===== src/rtl/universal_shift_register.sv =====
// N-stage x W-bit universal shift register with a counted burst sequencer.
// Define USR_LFSR_EN to turn MODE 111 into a tapped-feedback shift up.
module universal_shift_register #(
    parameter int N = 4,
    parameter int W = 1,
    parameter int CW = 4,
    parameter logic [N-1:0] TAPS = {N{1'b1}}
) (
    input  logic           CLK,
    input  logic           CLR,
    input  logic           EN,
    input  logic [2:0]     MODE,
    input  logic [W-1:0]   SIN_LO,
    input  logic [W-1:0]   SIN_HI,
    input  logic [N*W-1:0] D,
    input  logic           START,
    input  logic [CW-1:0]  CNT,
    output logic [N*W-1:0] Q,
    output logic [W-1:0]   SOUT_LO,
    output logic [W-1:0]   SOUT_HI,
    output logic           BUSY,
    output logic           DONE
);

    typedef enum logic {IDLE, RUN} state_t;

    state_t          state, state_n;
    logic [CW-1:0]   rem, rem_n;
    logic [2:0]      lmode, lmode_n;
    logic            done_n;
    logic            do_step;
    logic [2:0]      op;
    logic [N*W-1:0]  q_n;
    logic            burst_ok;
    logic [W-1:0]    cur [N];
    logic [W-1:0]    nxt [N];
    logic [W-1:0]    fb;

    always_ff @(posedge CLK or negedge CLR) begin
        if (!CLR) begin
            state <= IDLE;
            rem   <= '0;
            lmode <= '0;
            DONE  <= 1'b0;
            Q     <= '0;
        end else begin
            state <= state_n;
            rem   <= rem_n;
            lmode <= lmode_n;
            DONE  <= done_n;
            Q     <= q_n;
        end
    end

`ifdef USR_LFSR_EN
    assign burst_ok = (MODE inside {3'b001, 3'b010, 3'b011, 3'b100, 3'b111});
`else
    assign burst_ok = (MODE inside {3'b001, 3'b010, 3'b011, 3'b100});
`endif

    always_comb begin
        state_n = state;
        rem_n   = rem;
        lmode_n = lmode;
        done_n  = 1'b0;
        do_step = 1'b0;
        op      = MODE;
        unique case (state)
            IDLE: begin
                if (START && burst_ok) begin
                    lmode_n = MODE;
                    rem_n   = CNT;
                    if (CNT != '0) state_n = RUN;
                    else           done_n  = 1'b1;
                end else begin
                    do_step = EN;
                end
            end
            RUN: begin
                op = lmode;
                if (EN) begin
                    do_step = 1'b1;
                    rem_n   = rem - 1'b1;
                    if (rem == CW'(1)) begin
                        state_n = IDLE;
                        done_n  = 1'b1;
                    end
                end
            end
            default: state_n = IDLE;
        endcase
    end

    // Datapath works on unpacked stages; stage 0 is the low word of Q.
    always_comb begin
        for (int i = 0; i < N; i++) cur[i] = Q[i*W +: W];
        fb = '0;
`ifdef USR_LFSR_EN
        for (int i = 0; i < N; i++)
            if (TAPS[i]) fb = fb ^ cur[i];
`endif
        nxt = cur;
        if (do_step) begin
            unique case (op)
                3'b001: begin
                    nxt[0] = SIN_LO;
                    for (int i = 1; i < N; i++) nxt[i] = cur[i-1];
                end
                3'b010: begin
                    nxt[N-1] = SIN_HI;
                    for (int i = 0; i < N-1; i++) nxt[i] = cur[i+1];
                end
                3'b011: begin
                    nxt[0] = cur[N-1];
                    for (int i = 1; i < N; i++) nxt[i] = cur[i-1];
                end
                3'b100: begin
                    nxt[N-1] = cur[0];
                    for (int i = 0; i < N-1; i++) nxt[i] = cur[i+1];
                end
                3'b101: begin
                    for (int i = 0; i < N; i++) nxt[i] = D[i*W +: W];
                end
                3'b110: begin
                    for (int i = 0; i < N; i++) nxt[i] = '0;
                end
`ifdef USR_LFSR_EN
                3'b111: begin
                    nxt[0] = fb;
                    for (int i = 1; i < N; i++) nxt[i] = cur[i-1];
                end
`endif
                default: ;
            endcase
        end
        for (int i = 0; i < N; i++) q_n[i*W +: W] = nxt[i];
    end

    assign BUSY    = (state == RUN);
    assign SOUT_LO = Q[W-1:0];
    assign SOUT_HI = Q[N*W-1 -: W];

endmodule


===== config.mk =====
export PLATFORM = ihp-sg13g2
export DESIGN_NAME = universal_shift_register
export DESIGN_NICKNAME = d
export VERILOG_FILES = /design/src/rtl/universal_shift_register.sv
export SDC_FILE = /design/constraint.sdc
export NUM_CORES = 1
export LEC_CHECK = 0
export BUFFER_PORTS_ARGS = -buffer_cell sg13g2_buf_2
export CAP_MARGIN = 5
export CORE_AREA = 20 20 83 86
export CTS_BUF_LIST = sg13g2_buf_4
export DETAILED_ROUTE_END_ITERATION = 7
export DIE_AREA = 0 0 103 106
export PLACE_DENSITY = 0.65
export SYNTH_ARGS = -nofsm -noshare
export SYNTH_HDL_FRONTEND = slang
export SYNTH_SLANG_ARGS = --single-unit

===== constraint.sdc =====
create_clock -name CLK -period 1.31 [get_ports CLK]
set_input_delay 0.131 -clock CLK [delete_from_list [all_inputs] [get_ports CLK]]
set_output_delay 0.131 -clock CLK [all_outputs]
set_load 0.01 [all_outputs]

==> impl_metrics.csv, run 1 <==
group,metric,value,unit
die,num_rows,16,
logic_synthesis,ys.flop_type,"dfrbpq_1",
power_and_ir_drop,p_comb_frac,0.413,
clock_network,cts_htree_levels,1,
logic_synthesis,avgSynthCellArea,15.9,um^2
die,dieArea,10900,um^2
layout,area_growth,17.6,%
sta,skew,0.00622,ns
power_and_ir_drop,sequentialPowerShare,0.492,
power_and_ir_drop,switching_share,0.310,
detailed_routing,viasPerCell,6.37,
sta,tns,0,ns
logic_synthesis,synth-simple-area-share,0.200,
grt,first_global_vias,814,
detailed_routing,antenna_left,0,
die,io_pins,25,
detailed_routing,drt-initial-drc-count,30,
sta,max_slew_margin,0.909,
power_and_ir_drop,cellLeakagePower,131,nW
setup_path,regToRegStartpoint,"BUSY$_DFF_PN0_",
logic_synthesis,yosys.area.top_type,"dfrbpq_1",
logic_synthesis,yosys.cell_count.top_type,"dfrbpq_1",
sta,setup_viol,0,
logic_synthesis,synth_top_area_share,0.426,
grt,grt_max_degree,9,
detailed_routing,firstDrtPassIters,4,
clock_network,cts_resized,0,
placement,port_buffers,24,
layout,nFillCells,245,
sta,maxSlewViolCount,0,
power_and_ir_drop,clock_power_share,0.095,
worst_hold_path,hold_path_class,"in -> reg",
power_and_ir_drop,ir_drop,0.0147,V
setup_path,cp_cell_sequence,"mux2_2, or3_1, nand4_1, buf_4, a21oi_1, a22oi_1",
setup_path,end_kind,"register",
setup_path,cp_slowest_cell,"dfrbpq_1",
logic_synthesis,ys_top_cells_by_area,"dfrbpq_1 (43%), o21ai_1 (6.1%), mux2_1 (4.9%)",
setup_path,startpoint,"BUSY$_DFF_PN0_",
power_and_ir_drop,intPower,0.00127,W
setup_path,worst-setup-path-type,"reg -> reg",
logic_synthesis,synth.distinct_cells,26,
placement,dpl.hpwl,2410,um
placement,gp_congestion,0.522,
power_and_ir_drop,power.total,0.00184,W
worst_hold_path,hold_start,"CNT[3]",
logic_synthesis,synthTopCellsByCount,"dfrbpq_1 (13), o21ai_1 (10), inv_1 (9)",
power_and_ir_drop,power-per-cell-area,1040,nW/um^2
setup_path,worstPathArrival,1.21,ns
placement,placed_area,1690,um^2
status,outcome,"completed",
sta,timing.final.crit_share,0.884,
clock_network,numCtsBuffers,3,
flow_run,max_cap_viol_count,0,
die,tapCellCount,0,
grt,grt_use_total,0.0392,
layout,multiInputGateArea,762,um^2
logic_synthesis,synth-seq-cells,13,
logic_synthesis,yosysWarnings,1,
sta,fin_crit,1.16,ns
logic_synthesis,synth-xor-area-share,0.00971,
clock_network,tritoncts,"done",
placement,dp.cells,117,
power_and_ir_drop,power_switching,0.000569,W
layout,stdcell_area,1760,um^2
setup_path,cp-start-kind,"register",
clock_network,cts_root_buffer,"buf_4",
logic_synthesis,synth_nets,111,
layout,diodes,0,
sta,max_slew.worst_pin.slew,0.229,ns
setup_path,path_max_fanout,8,
clock_network,clock_latency,0.18,ns
layout,fin_nets,140,
logic_synthesis,synth_cells,94,
detailed_routing,drc,0,
logic_synthesis,synth_compound_area_frac,0.186,
sta,fanout_violations,0,
logic_synthesis,synthMuxAreaShare,0.114,
detailed_routing,wirelength,2970,um
grt,grt_pass1_wl,4710,um
logic_synthesis,synth_area,1500,um^2
die,initial_utilization,0.396,
die,dieWidth,103,um
detailed_routing,vias,777,
setup_path,cp_data_required_time,1.36,ns
layout,regArea,637,um^2
detailed_routing,wl_per_cell,24.3,um
setup_path,reg2regPathDepth,6,
die,dieHeight,106,um
worst_hold_path,hold_depth,3,
sta,grt_setup_unrepaired,"false",
logic_synthesis,ys_seq_area_frac,0.426,
clock_network,clk_path_buf_depth,2,
clock_network,cts.clk_slew.worst_paths,0.05,ns
layout,fin_cells,122,
die,core_area,3770,um^2
grt,antenna_found_initial,0,
logic_synthesis,synth_comb_area_leader,"simple AND/OR/NAND/NOR gates",
setup_path,crit_path_max_incr_delay,0.29,ns
clock_network,cts.sink_count,13,
layout,drive_gt1_frac,0.254,
sta,fmax,0.864,GHz
sta,hold_viol_final,0,
grt,overflow,0,
[registers in the layout, summed over array words and instances, names as in the netlist]
signal  cells
BUSY        1
DONE        1
Q           4
lmode       3
rem         4
[power by group through the flow]
stage	registers [W]	clock network [W]	logic (W)
5_1_grt	0.000925	0.000199	0.000830
3_5_place_dp	0.000911	0	0.000738
6_report	0.000903	0.000174	0.000757
2_1_floorplan	0.000893	0	0.000568
3_3_place_gp	0.000909	0	0.000717
4_1_cts	0.000904	0.000180	0.000740
[logic make-up after synthesis]
group	count (synthesis)
AOI/OAI and AO/OA	26
DFF	13
xor gates and xnor gates	1
muxes	8
buffers and inverters	14
and+or+nand+nor	32
[path summary, 6_finish.rpt]
kind,end,slack [ns]
worst min register to register,lmode[2]$_DFFE_PN0P_,0.30
worst min-delay path,rem[3]$_DFFE_PN0P_,0.14
worst max-delay path,Q[0]$_DFFE_PN0P_,0.15
min in group asynchronous,BUSY$_DFF_PN0_,0.17
max in group asynchronous,Q[1]$_DFFE_PN0P_,0.84
worst max register to register,Q[0]$_DFFE_PN0P_,0.15
[through the flow]
step	hold slack, ns	setup WS, ns	utilization
3_5_place_dp	0.290	0.0200	0.449
5_1_grt	0.138	0.0965	0.466
6_report	0.142	0.152	0.466
4_1_cts	0.138	0.000951	0.462
2_1_floorplan	0.228	0.246	-
3_3_place_gp	0.292	0.0870	0.449
[final cells by class]
type	instances	share of cell area
inverters	9	0.0279
clock buffers	3	0.0248
clock inverters	1	0.00310
repair buffers	29	0.149
flip-flops and latches	13	0.362
multi-input cells	67	0.433
[worst max-delay path: cells and delay by family, from the launching register on]
kind / cells / cell delay (ns)
AO/OA/AOI/OAI: 2 / 0.13
AND/OR/NAND/NOR: 2 / 0.21
flip-flops: 1 / 0.29
buffers and inverters: 1 / 0.12
multiplexers: 1 / 0.27
[timing repair]
action / in CTS / in global routing
hold buffers: 0 / 0
endpoints found under the setup margin: 0 / 4
setup buffers: 0 / 1
[cells in the final DEF, fill, tap and decap left out, types with 3 or more instances in the layout]
master	count
mux2_1	4
o21ai_1	10
nor2b_1	3
a21o_1	4
buf_4	4
nand2_1	5
a22oi_1	6
nor2_1	4
buf_2	24
a221oi_1	3
nand3_1	6
a21oi_1	3
mux2_2	3
dfrbpq_1	13
buf_1	4
inv_1	10
[layer usage]
metal | global-route usage | wire length, um
Metal5 | 0 | 0
Metal4 | 0 | 55
Metal3 | 0.0662 | 1440
Metal2 | 0.0947 | 1470
Note: power is estimated with default switching activity, not from simulation.
==> inputs of run 2 (changes only) <==
--- a/config.mk
+++ b/config.mk
@@ -11,6 +11,7 @@
 export CTS_BUF_LIST = sg13g2_buf_4
 export DETAILED_ROUTE_END_ITERATION = 7
 export DIE_AREA = 0 0 103 106
+export GPL_TIMING_DRIVEN = 0
 export PLACE_DENSITY = 0.65
 export SYNTH_ARGS = -nofsm -noshare
 export SYNTH_HDL_FRONTEND = slang
==> impl_metrics.csv, run 2 (same netlist as run 1, synthesis figures left out) <==
group,metric,value,unit
power_and_ir_drop,ir_drop,0.00702,V
placement,place_ws,0.0242,ns
clock_network,clk_path_buf_depth,2,
clock_network,clock_latency,0.18,ns
placement,port_buffers,24,
worst_hold_path,min_to,"rem[1]$_DFFE_PN0P_",
worst_hold_path,hold_start,"CNT[1]",
layout,fin_nets,144,
sta,tns,0,ns
layout,mostFrequentLayoutCells,"buf_2 (27), dfrbpq_1 (12), inv_1 (10), o21ai_1 (10)",
grt,first_global_vias,845,
clock_network,cts_htree_levels,1,
power_and_ir_drop,intPower,0.00129,W
grt,metal2_usage,0.0993,
setup_path,worst-setup-path-type,"reg -> reg",
power_and_ir_drop,p_comb_frac,0.419,
power_and_ir_drop,sequentialPowerShare,0.485,
power_and_ir_drop,clock_power_share,0.096,
power_and_ir_drop,cellLeakagePower,132,nW
sta,grt_setup_unrepaired,"false",
layout,stdcell_area,1790,um^2
setup_path,r2r_slack,0.15,ns
sta,setup_slack,0.147,ns
layout,diodes,0,
clock_network,cts.clk_slew.worst_paths,0.05,ns
grt,use_metal3,0.0685,
grt,grt_use_metal4,0,
power_and_ir_drop,power.total,0.00186,W
layout,biggestRegsByFlops,"Q (4), rem (4), lmode (3)",
detailed_routing,wirelength,3030,um
setup_path,r2r-end,"Q[1]$_DFFE_PN0P_",
clock_network,cts.sink_count,13,
worst_hold_path,hold_path_class,"in -> reg",
status,outcome,"completed",
detailed_routing,drt-initial-drc-count,46,
detailed_routing,wl_per_cell,24.1,um
grt,antenna_found_initial,0,
setup_path,cp-start-kind,"register",
sta,max_slew.worst_pin.slew,0.250,ns
layout,drive_gt1_frac,0.278,
clock_network,cts_root_buffer,"buf_4",
power_and_ir_drop,power-per-cell-area,1040,nW/um^2
detailed_routing,vias,790,
sta,fanout_violations,0,
grt,grt_max_degree,9,
placement,placed_area,1740,um^2
detailed_routing,viasPerCell,6.27,
power_and_ir_drop,switching_share,0.307,
sta,maxSlewViolCount,0,
sta,fmax,0.860,GHz
setup_path,path_max_fanout,8,
die,core_area,3770,um^2
flow_run,max_cap_viol_count,0,
clock_network,numCtsBuffers,3,
die,dieArea,10900,um^2
worst_hold_path,hold_depth,3,
sta,skew,0.00399,ns
grt,grt_use_total,0.0408,
layout,layout_commonest_cell,"buf_2",
placement,gp_congestion,0.518,
placement,dpl.hpwl,2450,um
die,dieHeight,106,um
die,num_rows,16,
setup_path,reg2regPathDepth,6,
clock_network,tritoncts,"done",
setup_path,regToRegStartpoint,"BUSY$_DFF_PN0_",
layout,area_growth,20.0,%
die,dieWidth,103,um
sta,setup_viol,0,
detailed_routing,firstDrtPassIters,4,
die,io_pins,25,
grt,grt_pass1_wl,4830,um
sta,max_slew_margin,0.900,
setup_path,worstPathArrival,1.23,ns
sta,fin_crit,1.16,ns
die,tapCellCount,0,
grt,busiest_layer,"Metal2",
sta,timing.final.crit_share,0.888,
power_and_ir_drop,power_switching,0.000572,W
detailed_routing,drc,0,
setup_path,end_kind,"register",
die,initial_utilization,0.396,
setup_path,cp_data_required_time,1.38,ns
detailed_routing,antenna_left,0,
sta,hold_viol_final,0,
grt,overflow,0,
==> run 2: cell types whose count changed in the layout (fill, tap and decap cells not counted) <==
cell / before / now
buf_2: 24 / 27
buf_1: 4 / 5
dfrbpq_1: 13 / 12
dfrbpq_2: 0 / 1
==> run 2: layout make-up <==
type | instances | area (um^2)
Fill cell | 237 | 1980
Inverter | 9 | 49.0
Timing Repair Buffer | 28 | 249
Clock inverter | 1 | 5.44
Clock buffer | 3 | 43.5
Buffer | 5 | 47.2
Sequential cell | 13 | 639
Multi-Input combinational cell | 67 | 762
==> run 2: metrics by stage <==
stage / utilization / hold slack (ns) / std cells
after floorplan: - / 0.228 / 94
after CTS: 0.475 / 0.146 / 126
after detailed placement: 0.462 / 0.286 / 122
after global routing: 0.475 / 0.152 / 126
final: 0.475 / 0.156 / 126
after global placement: 0.454 / 0.289 / 118
==> run 2: critical path, cell delays in order, from the launching register on <==
cell and delay (ns):
dfrbpq_2 0.23, buf_2 0.10, buf_2 0.13, mux4_1 0.29, a22oi_1 0.11, a21oi_1 0.08, a21o_1 0.11
==> run 2: worst max path at each step <==
stage	to	startpoint	depth (start not counted)
after global placement	Q[1]$_DFFE_PN0P_	BUSY$_DFF_PN0_	5
after detailed placement	Q[1]$_DFFE_PN0P_	BUSY$_DFF_PN0_	6
after global routing	Q[1]$_DFFE_PN0P_	BUSY$_DFF_PN0_	6
after floorplan	Q[3]$_DFFE_PN0P_	BUSY$_DFF_PN0_	5
after CTS	Q[1]$_DFFE_PN0P_	BUSY$_DFF_PN0_	6
final	Q[1]$_DFFE_PN0P_	BUSY$_DFF_PN0_	6
==> run 2: repair_timing <==
item                                    in CTS  in global routing
endpoints found under the setup margin       0                  3
resized for setup                            0                  2
hold buffers                                 0                  0
setup buffers                                0                  0
==> run 2: routing by layer <==
metal / wire length, um / up-vias
Metal2: 1500 / 363
Metal5: 0 / -
Metal3: 1480 / 11
Metal4: 48 / 0
Metal1: - / 416
==> run 2: power groups by stage <==
| stage | sequential (W) | combinational, W | clock [W] |
|---|---|---|---|
| floorplan | 0.000893 | 0.000568 | 0 |
| global placement | 0.000905 | 0.000749 | 0 |
| detailed placement | 0.000907 | 0.000774 | 0 |
| CTS | 0.000899 | 0.000778 | 0.000184 |
| global route | 0.000919 | 0.000865 | 0.000196 |
| finish | 0.000901 | 0.000780 | 0.000178 |
